## config.mk

```make
export PLATFORM = asap7
export DESIGN_NAME = branch_predictor
export DESIGN_NICKNAME = d
export VERILOG_FILES = /design/src/rtl/branch_predictor.sv
export SDC_FILE = /design/constraint.sdc
export NUM_CORES = 2
export LEC_CHECK = 0
export CORE_MARGIN = 1
export CORE_UTILIZATION = 50
export CORNER = TC
export DETAILED_ROUTE_END_ITERATION = 8
export DONT_BUFFER_PORTS = 1
export GPL_TIMING_DRIVEN = 0
export HOLD_SLACK_MARGIN = 15.0
export PLACE_DENSITY = 0.7
export SLEW_MARGIN = 20
export SYNTH_ARGS = -nofsm -noshare
export SYNTH_HDL_FRONTEND = slang
export SYNTH_SLANG_ARGS = --single-unit
export TNS_END_PERCENT = 5
```

## constraint.sdc

```tcl
# times in ps, capacitances in fF
create_clock -name clk -period 530 [get_ports clk]
set_input_delay 53 -clock clk [delete_from_list [all_inputs] [get_ports clk]]
set_output_delay 53 -clock clk [all_outputs]
set_load 1 [all_outputs]
```

## src/rtl/branch_predictor.sv

```systemverilog
// rtl/branch_predictor.sv - Direct-mapped BTB with 2-bit direction counters and branch/mispredict statistics
module branch_predictor #(
    parameter int IDX_BITS = 4
) (
    input  logic        clk,
    input  logic        reset_n,
    input  logic [31:0] pc_f,
    output logic        pred_hit,
    output logic        pred_taken,
    output logic [31:0] pred_target,
    input  logic        upd_valid,
    input  logic [31:0] upd_pc,
    input  logic        upd_taken,
    input  logic [31:0] upd_target,
    input  logic        upd_pred_taken,
    input  logic [31:0] upd_pred_tgt,
    output logic        mispredict,
    output logic [31:0] branch_cnt,
    output logic [31:0] miss_cnt
);
    localparam int ENTRIES  = 2 ** IDX_BITS;
    localparam int TAG_BITS = 30 - IDX_BITS;

    logic                valid_q  [ENTRIES];
    logic [TAG_BITS-1:0] tag_q    [ENTRIES];
    logic [1:0]          ctr_q    [ENTRIES];
    logic [31:0]         target_q [ENTRIES];
    logic [31:0]         branch_cnt_q, branch_cnt_d;
    logic [31:0]         miss_cnt_q, miss_cnt_d;

    logic [IDX_BITS-1:0] f_idx, u_idx;
    logic [TAG_BITS-1:0] f_tag, u_tag;
    logic                u_hit;
    logic [1:0]          u_ctr, u_ctr_d;
    logic                unused_pc_bits;

    assign unused_pc_bits = ^{pc_f[1:0], upd_pc[1:0]};

    assign f_idx = pc_f[IDX_BITS+1:2];
    assign f_tag = pc_f[31:IDX_BITS+2];
    assign u_idx = upd_pc[IDX_BITS+1:2];
    assign u_tag = upd_pc[31:IDX_BITS+2];

    // Lookup reads stored state only, so a same-cycle update is not bypassed.
    assign pred_hit    = valid_q[f_idx] && (tag_q[f_idx] == f_tag);
    assign pred_taken  = pred_hit && ctr_q[f_idx][1];
    assign pred_target = pred_taken ? target_q[f_idx] : pc_f + 32'd4;

    assign u_hit = valid_q[u_idx] && (tag_q[u_idx] == u_tag);
    assign u_ctr = ctr_q[u_idx];

    always_comb begin
        u_ctr_d = u_ctr;
        if (upd_taken) begin
            if (u_ctr != 2'b11) u_ctr_d = u_ctr + 2'd1;
        end else begin
            if (u_ctr != 2'b00) u_ctr_d = u_ctr - 2'd1;
        end
    end

    // Judged against the prediction carried with the branch, not the current table.
    assign mispredict = upd_valid &&
                        ((upd_taken != upd_pred_taken) ||
                         (upd_taken && upd_pred_taken && (upd_target != upd_pred_tgt)));

    assign branch_cnt_d = branch_cnt_q + {31'd0, upd_valid};
    assign miss_cnt_d   = miss_cnt_q + {31'd0, mispredict};

    always_ff @(posedge clk or negedge reset_n) begin
        if (!reset_n) begin
            for (int i = 0; i < ENTRIES; i++) begin
                valid_q[i]  <= 1'b0;
                tag_q[i]    <= '0;
                ctr_q[i]    <= 2'b01;
                target_q[i] <= 32'd0;
            end
            branch_cnt_q <= 32'd0;
            miss_cnt_q   <= 32'd0;
        end else begin
            branch_cnt_q <= branch_cnt_d;
            miss_cnt_q   <= miss_cnt_d;
            if (upd_valid) begin
                if (u_hit) begin
                    ctr_q[u_idx] <= u_ctr_d;
                    if (upd_taken) target_q[u_idx] <= upd_target;
                end else if (upd_taken) begin
                    valid_q[u_idx]  <= 1'b1;
                    tag_q[u_idx]    <= u_tag;
                    ctr_q[u_idx]    <= 2'b10;
                    target_q[u_idx] <= upd_target;
                end
            end
        end
    end

    assign branch_cnt = branch_cnt_q;
    assign miss_cnt   = miss_cnt_q;
endmodule

```

## asap7_excerpts/config.mk

```make
# Some lines of asap7/config.mk
# The design's config.mk overrides what is set with ?=.
export DONT_USE_CELLS          = *x1p*_ASAP7* *xp*_ASAP7*
export DONT_USE_CELLS          += SDF* ICG*
export MIN_ROUTING_LAYER       ?= M2
export MIN_CLK_ROUTING_LAYER   ?= M4
export MAX_ROUTING_LAYER       ?= M7
```

## asap7_excerpts/tech.lef

```lef
# Some lines of asap7/lef/asap7_tech_1x_201209.lef
LAYER M1
  TYPE ROUTING ;
  DIRECTION VERTICAL ;
  PITCH 0.036 ;
  WIDTH 0.018 ;
END M1
LAYER M2
  TYPE ROUTING ;
  DIRECTION HORIZONTAL ;
  WIDTH 0.018 ;
  PITCH 0.045 0.036 ;
END M2
LAYER M3
  TYPE ROUTING ;
  DIRECTION VERTICAL ;
  PITCH 0.036 ;
  WIDTH 0.018 ;
END M3
LAYER M4
  TYPE ROUTING ;
  DIRECTION HORIZONTAL ;
  PITCH 0.048 ;
  WIDTH 0.024 ;
END M4
LAYER M5
  TYPE ROUTING ;
  DIRECTION VERTICAL ;
  PITCH 0.048 ;
  WIDTH 0.024 ;
END M5
LAYER M6
  TYPE ROUTING ;
  DIRECTION HORIZONTAL ;
  PITCH 0.064 ;
  WIDTH 0.032 ;
END M6
LAYER M7
  TYPE ROUTING ;
  DIRECTION VERTICAL ;
  PITCH 0.064 ;
  WIDTH 0.032 ;
  TYPE ROUTING ;
  DIRECTION VERTICAL ;
END M7
# Some lines of asap7/lef/asap7sc7p5t_28_R_1x_220121a.lef
SITE asap7sc7p5t
  CLASS CORE ;
  SIZE 0.054 BY 0.270 ;
END asap7sc7p5t
```

## asap7_excerpts/setRC.tcl

```tcl
# Some lines of asap7/setRC.tcl
# kohm/um and fF/um, for estimates until the routed wires are extracted.
set_layer_rc -layer M2 -resistance 4.62311E-02 -capacitance 1.84542E-01
set_layer_rc -layer M3 -resistance 3.63251E-02 -capacitance 1.53955E-01
set_layer_rc -layer M4 -resistance 2.03083E-02 -capacitance 1.89434E-01
set_layer_rc -layer M5 -resistance 1.93005E-02 -capacitance 1.71593E-01
set_layer_rc -layer M6 -resistance 1.18619E-02 -capacitance 1.76146E-01
set_layer_rc -layer M7 -resistance 1.25311E-02 -capacitance 1.47030E-01
set_wire_rc -signal -resistance 3.23151E-02 -capacitance 1.73323E-01
set_wire_rc -clock -resistance 5.13971E-02 -capacitance 1.44549E-01
```

## asap7_excerpts/cells.lib

```liberty
/* Excerpt of the cell library that the flow read, with its values unchanged. It holds, for a
   selection of cell families, the type with the most instances after synthesis. Some cells of the
   worst setup path after layout are included. Delay tables are given for some arcs of that path,
   cut to the rows and columns near its slews and loads. All files have the units and conditions of
   the first. Other cells, attributes and tables are omitted. */
/* asap7/lib/NLDM/asap7sc7p5t_AO_RVT_TT_nldm_211120.lib.gz */
library (asap7sc7p5t_AO_RVT_TT_nldm_211120) {
  delay_model : table_lookup;
  capacitive_load_unit (1,ff);
  leakage_power_unit : "1pW";
  time_unit : "1ps";
  voltage_unit : "1V";
  nom_temperature : 25;
  nom_voltage : 0.7;
  operating_conditions (PVT_0P7V_25C) {
    process : 1;
    temperature : 25;
    voltage : 0.7;
  }
  cell (AO21x1_ASAP7_75t_R) {
    area : 0.08748;
    leakage_power () {
      value : 121.333;
    }
    pin (Y) {
      direction : output;
      function : "(A1 * A2) + (B)";
    }
    pin (A1) {
      direction : input;
      capacitance : 0.556025;
    }
    pin (A2) {
      direction : input;
      capacitance : 0.57002;
    }
    pin (B) {
      direction : input;
      capacitance : 0.570737;
    }
  }
}
/* asap7/lib/NLDM/asap7sc7p5t_INVBUF_RVT_TT_nldm_220122.lib.gz */
library (asap7sc7p5t_INVBUF_RVT_TT_nldm_211120) {
  lu_table_template (delay_template_7x7_x1) {
    variable_1 : input_net_transition;
    variable_2 : total_output_net_capacitance;
  }
  cell (BUFx6f_ASAP7_75t_R) {
    area : 0.1458;
    pin (Y) {
      direction : output;
      function : "A";
      timing () {
        related_pin : "A";
        timing_sense : positive_unate;
        timing_type : combinational;
        cell_rise (delay_template_7x7_x1) {
          index_1 ("5, 10, 20, 40, 80");
          index_2 ("2.88, 5.76, 11.52");
          values ( \
            "14.6889, 17.1104, 21.3629", \
            "16.4199, 18.8364, 23.095", \
            "19.7255, 22.1322, 26.3731", \
            "24.7103, 27.1907, 31.4782", \
            "31.5073, 34.1041, 38.4662" \
          );
        }
      }
    }
    pin (A) {
      direction : input;
      capacitance : 1.20287;
    }
  }
  cell (INVx1_ASAP7_75t_R) {
    area : 0.04374;
    leakage_power () {
      value : 51.1588;
    }
    pin (Y) {
      direction : output;
      function : "!A";
    }
    pin (A) {
      direction : input;
      capacitance : 0.619928;
    }
  }
}
/* asap7/lib/NLDM/asap7sc7p5t_SEQ_RVT_TT_nldm_220123.lib */
library (asap7sc7p5t_SEQ_RVT_TT_nldm_220123) {
  cell (DFFASRHQNx1_ASAP7_75t_R) {
    area : 0.37908;
    leakage_power () {
      value : 288.555;
    }
    pin (QN) {
      direction : output;
      function : "IQN";
    }
    pin (CLK) {
      direction : input;
      capacitance : 0.462899;
    }
    pin (D) {
      direction : input;
      capacitance : 0.561679;
    }
    pin (RESETN) {
      direction : input;
      capacitance : 0.73979;
    }
    pin (SETN) {
      direction : input;
      capacitance : 1.07945;
    }
    ff (IQN,IQNN) {
      clear : "!SETN";
      clocked_on : "CLK";
      next_state : "!D";
      preset : "!RESETN";
    }
  }
}
/* asap7/lib/NLDM/asap7sc7p5t_SIMPLE_RVT_TT_nldm_211120.lib.gz */
library (asap7sc7p5t_SIMPLE_RVT_TT_nldm_211120) {
  lu_table_template (delay_template_7x7_x1) {
    variable_1 : input_net_transition;
    variable_2 : total_output_net_capacitance;
  }
  cell (AND4x1_ASAP7_75t_R) {
    area : 0.10206;
    pin (Y) {
      direction : output;
      function : "(A * B * C * D)";
      timing () {
        related_pin : "B";
        timing_sense : positive_unate;
        timing_type : combinational;
        cell_rise (delay_template_7x7_x1) {
          index_1 ("5, 10, 20, 40, 80, 160");
          index_2 ("0.72, 1.44, 2.88");
          values ( \
            "27.9987, 32.177, 39.1535", \
            "29.0644, 33.2194, 40.2012", \
            "31.2459, 35.3909, 42.3627", \
            "35.6354, 39.8292, 46.6872", \
            "42.0412, 46.3338, 53.5603", \
            "51.1618, 55.6198, 62.8849" \
          );
        }
      }
    }
    pin (A) {
      direction : input;
      capacitance : 0.59462;
    }
    pin (B) {
      direction : input;
      capacitance : 0.552521;
    }
    pin (C) {
      direction : input;
      capacitance : 0.549304;
    }
    pin (D) {
      direction : input;
      capacitance : 0.567779;
    }
  }
  cell (NAND2x1_ASAP7_75t_R) {
    area : 0.08748;
    leakage_power () {
      value : 91.2355;
    }
    pin (Y) {
      direction : output;
      function : "(!A) + (!B)";
    }
    pin (A) {
      direction : input;
      capacitance : 0.990183;
    }
    pin (B) {
      direction : input;
      capacitance : 0.990331;
    }
  }
  cell (NOR2x1_ASAP7_75t_R) {
    area : 0.08748;
    leakage_power () {
      value : 82.0628;
    }
    pin (Y) {
      direction : output;
      function : "(!A * !B)";
      timing () {
        related_pin : "A";
        timing_sense : negative_unate;
        timing_type : combinational;
        cell_rise (delay_template_7x7_x1) {
          index_1 ("10, 20, 40");
          index_2 ("0.72, 1.44");
          values ( \
            "11.0345, 13.9278", \
            "13.4771, 16.6966", \
            "16.7342, 20.6124" \
          );
        }
      }
    }
    pin (A) {
      direction : input;
      capacitance : 1.00136;
    }
    pin (B) {
      direction : input;
      capacitance : 1.01718;
    }
  }
  cell (OR3x1_ASAP7_75t_R) {
    area : 0.08748;
    pin (Y) {
      direction : output;
      function : "(A) + (B) + (C)";
      timing () {
        related_pin : "B";
        timing_sense : positive_unate;
        timing_type : combinational;
        cell_rise (delay_template_7x7_x1) {
          index_1 ("20, 40");
          index_2 ("0.72, 1.44, 2.88");
          values ( \
            "18.5964, 21.6863, 27.5411", \
            "22.7478, 25.8686, 31.7771" \
          );
        }
      }
    }
    pin (A) {
      direction : input;
      capacitance : 0.591509;
    }
    pin (B) {
      direction : input;
      capacitance : 0.553062;
    }
    pin (C) {
      direction : input;
      capacitance : 0.553348;
    }
  }
}
```

Word-level counts from Yosys, hierarchy flattened
Cells that the tools add are included.
{"block": "classes", "addsub": 5, "magnitude_cmp": 3, "eq_ne": 5, "muxes": 38, "bitwise_logic": 7, "n_reduce_logical": 13}
{"op": "$bwmux W512", "count": 1}
{"op": "$bwmux W416", "count": 1}
{"op": "$bmux W26 S4", "count": 2}
{"op": "$mux W32", "count": 6}
{"op": "$mux W26", "count": 5}
{"op": "$bmux W32 S4", "count": 1}
{"op": "$demux W32 S4", "count": 1}
{"op": "$demux W26 S4", "count": 1}
{"op": "$add A32 B1 Y32", "count": 2}
{"op": "$eq A26 B26 Y1", "count": 2}
{"op": "$add A32 B3 Y32 const B", "count": 1}
{"op": "$bwmux W32", "count": 1}
{"op": "$ne A32 B32 Y1", "count": 1}
{"op": "$or A16 B16 Y16", "count": 2}
{"op": "$and A16 B16 Y16", "count": 1}
{"op": "$bmux W2 S4", "count": 2}
{"op": "$mux W2", "count": 8}
{"op": "$not A16 Y16", "count": 1}
{"op": "$ge A5 B5 Y1 const B", "count": 2}
{"op": "$not A4 Y5", "count": 2}
{"op": "$bmux W1 S4", "count": 2}
{"op": "$demux W2 S4", "count": 1}
{"op": "$logic_and A1 B1 Y1", "count": 7}
{"op": "$lt A5 B1 Y1 const B", "count": 1}
{"op": "11 further kinds", "count": 17}
{"block": "word_totals", "reg_bits": 1040, "inputBits": 133, "output_inout_bits": 99}

Longest topological paths before layout
{"block": "logic_depth", "ltp_word": 9, "depth_mapped": 16, "mapped_depth_nobuf": 10}

Worst setup path after synthesis
OpenSTA, ideal clock, no wires.
{"block": "synth_timing", "kind": "input -> output", "start": "in pc_f[2]", "end": "out pred_target[20]", "arrival_time_ps": 496.5, "t_required_ps": 477.0, "path_slack_ps": -19.5, "path_stages": 14, "path_buffers": 6, "cell_sequence": "BUFx2 BUFx2 BUFx2 BUFx2 OA211x2 OR4x1 NAND3x1 AND4x1 AND5x1 AND4x1 BUFx2 BUFx2 NOR2x1 AOI22x1"}
{"block": "synth_between", "elab_chain_len": 8}
{"item": "start: declaration", "line_no": "7", "rtl": "input logic [31:0] pc_f,"}
{"item": "$not A4 Y5 (implied by the code)", "line_no": "45, 46, 47"}
{"item": "$bmux W26 S4", "line_no": "45", "rtl": "assign pred_hit = valid_q[f_idx] && (tag_q[f_idx] == f_tag);"}
{"item": "$mux W26 (implied by the code) (2 in series)", "line_no": "45"}
{"item": "$eq A26 B26 Y1", "line_no": "45"}
{"item": "$logic_and A1 B1 Y1", "line_no": "45"}
{"item": "$logic_and A1 B1 Y1", "line_no": "46", "rtl": "assign pred_taken = pred_hit && ctr_q[f_idx][1];"}
{"item": "$mux W32 *", "line_no": "47", "rtl": "assign pred_target = pred_taken ? target_q[f_idx] : pc_f + 32'd4;"}
{"item": "end: declaration", "line_no": "10", "rtl": "output logic [31:0] pred_target,"}
Every way passes the cells marked *; elsewhere a longest branch is shown, timed or not. The select of a mux whose other input is x is not followed.

Worst setup path after layout
{"block": "layout_timing", "start": "in pc_f[2]", "end": "out pred_target[5]"}
The elaborated chain is that of the path after synthesis.

Cells and area after synthesis, for the excerpt's cell types
{"cell": "DFFASRHQNx1", "count": 1040, "area_um2": 394.243}
{"cell": "AO21x1", "count": 957, "area_um2": 83.718}
{"cell": "INVx1", "count": 686, "area_um2": 30.006}
{"cell": "NAND2x1", "count": 658, "area_um2": 57.562}
{"cell": "NOR2x1", "count": 643, "area_um2": 56.250}
{"cell": "OR3x1", "count": 253, "area_um2": 22.132}
{"cell": "AND4x1", "count": 68, "area_um2": 6.940}
{"cell": "other types (29)", "count": 2548, "area_um2": 254.786}
{"cell": "all cells", "count": 6853, "area_um2": 905.637}

Slew, load and delay along the final worst setup path
With extracted wires. A load is pins plus wire; the timer also models wire resistance, so a delay can differ from the table's value at that load.
{"block": "layout_path_start", "kind": "input -> output", "port_arrival_ps": 53.0}
{"cell": "BUFx2", "pins": "A to Y", "edges": "fall to fall", "wire_delay_in_ps": 0.0, "input_transition_ps": 0.1, "fanout": 8, "load_cap_fF": 9.04, "arc_delay_ps": 28.4, "out_arrival_ps": 81.4}
{"cell": "BUFx2", "pins": "A to Y", "edges": "fall to fall", "wire_delay_in_ps": 4.3, "input_transition_ps": 40.5, "fanout": 10, "load_cap_fF": 14.12, "arc_delay_ps": 51.1, "out_arrival_ps": 136.8}
{"cell": "BUFx2", "pins": "A to Y", "edges": "fall to fall", "wire_delay_in_ps": 3.5, "input_transition_ps": 57.1, "fanout": 10, "load_cap_fF": 17.73, "arc_delay_ps": 58.6, "out_arrival_ps": 198.9}
{"cell": "OA211x2", "pins": "C to Y", "edges": "fall to fall", "wire_delay_in_ps": 10.1, "input_transition_ps": 77.0, "fanout": 2, "load_cap_fF": 2.19, "arc_delay_ps": 65.1, "out_arrival_ps": 274.1}
{"cell": "NOR2x1", "pins": "A to Y", "edges": "fall to rise", "wire_delay_in_ps": 0.4, "input_transition_ps": 19.3, "fanout": 2, "load_cap_fF": 1.42, "arc_delay_ps": 16.4, "out_arrival_ps": 290.8}
{"cell": "OR3x1", "pins": "C to Y", "edges": "rise to rise", "wire_delay_in_ps": 0.1, "input_transition_ps": 18.9, "fanout": 1, "load_cap_fF": 0.64, "arc_delay_ps": 18.4, "out_arrival_ps": 309.3}
{"cell": "AND4x1", "pins": "A to Y", "edges": "rise to rise", "wire_delay_in_ps": 0.0, "input_transition_ps": 10.6, "fanout": 1, "load_cap_fF": 5.72, "arc_delay_ps": 49.7, "out_arrival_ps": 359.1}
{"cell": "AND4x1", "pins": "B to Y", "edges": "rise to rise", "wire_delay_in_ps": 3.1, "input_transition_ps": 60.4, "fanout": 1, "load_cap_fF": 1.04, "arc_delay_ps": 40.8, "out_arrival_ps": 403.0}
{"cell": "AND5x1", "pins": "A to Y", "edges": "rise to rise", "wire_delay_in_ps": 0.1, "input_transition_ps": 18.1, "fanout": 1, "load_cap_fF": 1.01, "arc_delay_ps": 38.6, "out_arrival_ps": 441.7}
{"cell": "AND4x2", "pins": "C to Y", "edges": "rise to rise", "wire_delay_in_ps": 0.1, "input_transition_ps": 18.8, "fanout": 3, "load_cap_fF": 3.00, "arc_delay_ps": 42.9, "out_arrival_ps": 484.8}
{"cell": "BUFx6f", "pins": "A to Y", "edges": "rise to rise", "wire_delay_in_ps": 0.4, "input_transition_ps": 24.1, "fanout": 5, "load_cap_fF": 9.01, "arc_delay_ps": 25.0, "out_arrival_ps": 510.2}
{"cell": "BUFx6f", "pins": "A to Y", "edges": "rise to rise", "wire_delay_in_ps": 1.1, "input_transition_ps": 19.0, "fanout": 1, "load_cap_fF": 1.30, "arc_delay_ps": 18.1, "out_arrival_ps": 529.4}
{"cell": "AND4x1", "pins": "B to Y", "edges": "rise to rise", "wire_delay_in_ps": 0.3, "input_transition_ps": 6.6, "fanout": 1, "load_cap_fF": 1.72, "arc_delay_ps": 33.7, "out_arrival_ps": 563.4}
{"cell": "OR3x1", "pins": "B to Y", "edges": "rise to rise", "wire_delay_in_ps": 0.4, "input_transition_ps": 24.7, "fanout": 1, "load_cap_fF": 2.71, "arc_delay_ps": 27.6, "out_arrival_ps": 591.3}
{"block": "layout_capture", "arrival_time_ps": 592.1, "t_required_ps": 477.0, "path_slack_ps": -115.1}

==> metrics.cfg <==
[timing]
setup_viol=500
slew_headroom_pct=-7.16
hold_viol=0
final.period_utilization_pct=122
report.final.slew_viol_count=32
rsz0062_at_grt=yes
fin_crit_ps=645
finClkSkew_ps=19.5
worstMarginPinSlew_ps=343
final.setup.worst_slack_ps=-115
fmax_mhz=1550

[power_and_ir_drop]
clockPowerShare_pct=26.6
power_mw=7.01
p_sw_mw=2.33
seq_power_share_pct=44.3
power_density_mw_per_mm2=6810
internal_power_mw=4.68
comb_power_share_pct=29.1
p_leak_nw=717
sw_frac_of_total_pct=33.2
ir_drop_v=0.00485

[layout]
layout_common_cells=DFFASRHQNx1 (1,040), TIEHIx1 (1,040), AO21x1 (955), BUFx2 (818), INVx1 (684)
final_layout_size_suffix_gt1_share_pct=25.0
nNetsFinal=8447
area_growth_pct=13.6
fin_util_pct=57.1
n_antenna_cell=0
fin_cells=8753

[die]
dieArea_mm2=0.00199
ios=232
die_w_um=44.6
die_h_um=44.6
coreArea_mm2=0.00180
rows=157
start_util_pct=50.3

[synthesis]
synth.ff_latch_count=1040
syn_area_um2=906
yosysSeqAreaShare_pct=43.5
synth.area.top_cells=DFFASRHQNx1 (44%), AO21x1 (9.2%), OA211x2 (7.2%)
ys_warn_count=1
avgSynthCellArea_um2=0.132
synth_cell_types=36
syn_inst=6853
yosysTopAreaCell=DFFASRHQNx1
synth_top_area_share_pct=43.5

[cts]
cts-htree-levels=2
clock_latency_ps=132
cts_inserted_buffers=60
cts_buffer_depth=3
cts_tree=done
clkTransAtPathRegs_ps=17
cts_num_sinks=1040
cts_root_buffer=BUFx8

[setup_path]
path_class=input port to output pin
worstPathMaxFanout=10
required_ps=477
cp.arrival_ps=592
cp-end-kind=output pin
start_kind=input port

[grt]
grt_max_degree=144
gr-total-overflow=0
grt_pass1_wl_mm=50.3
grtUsageTotal_pct=22.2
grt_pass1_vias=66467

[detailed_routing]
wl_per_cell_um=4.38
routed_wirelength_mm=38.4
dr.pass1.iters=6
wl_m2_mm=9.26
drt_iter0_markers=2765
wl_m4_mm=7.87
drtAntennaViolNets=0
m3_length_mm=17.4
via_per_inst=9.35
drc=0
vias=81835

[placed_design]
portBuffers=0
post-place-cells=8293
dp_hpwl_mm=26.8
place.gp.congestion=0.757

[run_status]
violations=max-slew violations, negative setup slack
status=finished with violations

[run]
drv_cap=0

[hold_path]
hp-class=input port to flip-flop

final cells by class:
class | instances | area (um2)
fill | 9662 | 773
inverter | 686 | 30.0
clock inverter | 11 | 2.23
sequential | 1040 | 394
timing repair buffer | 360 | 33.0
tie | 1040 | 45.5
multi-input combinational | 4491 | 437
clock buffer | 97 | 24.0
tap | 393 | 11.5
buffer | 635 | 51.6
logic make-up after synthesis:
group                      Yosys count  share of synthesized area, %
adders and majority gates            2                        0.0290
other                                1                       0.00483
DFF                               1040                          43.5
xor gates and xnor gates           123                          2.18
AOI/OAI and AO/OA                 1889                          21.5
and+or+nand+nor                   2477                          24.3
buffers and inverters             1321                          8.47
final timing paths:
kind                       startpoint             end  slack, ps  cells past startpoint
setup / recovery              pc_f[2]  pred_target[5]       -115                     14
hold / removal             upd_pc[14]      tag_q[268]         21                      6
setup reg to reg             tag_q[2]        tag_q[8]        -73                     14
hold reg to reg            tag_q[239]      tag_q[239]         64                      1
max in group asynchronous     reset_n   target_q[364]        150                     11
min in group asynchronous     reset_n    miss_cnt[30]         26                      7
stage by stage:
| stage | area (um2) | hold WS (ps) | setup slack (ps) | setup TNS (ps) |
|---|---|---|---|---|
| floorplan | 951 | 26.3 | -2.43 | -29.7 |
| global placement | 963 | 61.8 | -236 | -92339 |
| detailed placement | 966 | 33.1 | -236 | -92307 |
| CTS | 1020 | 15.1 | -91.1 | -5499 |
| global route | 1030 | 19.7 | -96.5 | -13948 |
| finish | 1030 | 21.0 | -115 | -25771 |
cells in the mapped netlist, drive strengths merged:
cell / number
AND2: 147
AND3: 584
AND4: 68
AND5: 12
AO21: 957
AO211: 1
AO22: 34
AO221: 5
AOI21: 164
AOI211: 14
AOI22: 18
BUF: 635
DFFASRHQN: 1040
INV: 686
MAJ: 2
NAND2: 659
NAND3: 9
NOR2: 643
NOR3: 2
OA21: 66
OA211: 561
OA22: 7
OA222: 1
OA33: 14
OAI21: 42
OAI22: 5
OR2: 20
OR3: 253
OR4: 66
OR5: 14
TIEHI: 1
XNOR2: 107
XOR2: 16
critical path, cell delays in order:
cell	delay, ps
BUFx2	28
BUFx2	51
BUFx2	59
OA211x2	65
NOR2x1	16
OR3x1	18
AND4x1	50
AND4x1	41
AND5x1	39
AND4x2	43
BUFx6f	25
BUFx6f	18
AND4x1	34
OR3x1	28
routing by layer:
metal | share of wire, % | vias up | track usage [%]
M7 | 0.042 | - | 0.0665
M6 | 0.53 | 12 | 0.0246
M5 | 9.4 | 228 | 12.1
M4 | 20 | 2237 | 12.7
M3 | 45 | 11016 | 43.2
M2 | 24 | 43401 | 42.0
M1 | - | 24941 | -
state kept, by name, summed over array words and instances (netlist names):
signal / cells
target_q: 512
branch_cnt: 32
ctr_q: 32
tag_q: 416
miss_cnt: 32
valid_q: 16
power groups by stage:
stage | clock network, mW | logic (mW) | registers [mW]
2_1_floorplan | 0 | 1.55 | 3.10
3_3_place_gp | 0 | 1.80 | 3.17
3_5_place_dp | 0 | 1.87 | 3.15
4_1_cts | 1.83 | 1.96 | 3.10
5_1_grt | 1.90 | 2.09 | 3.13
6_report | 1.86 | 2.04 | 3.11
timing repair:
action                                 4_1_cts  5_1_grt
pin swaps                                   94       72
cloned                                       2        0
setup endpoints to repair                  501      474
setup buffers                               35       21
endpoints found under the hold margin     1352        0
hold buffers                               288        0
Power figures use the tool's default switching activity.
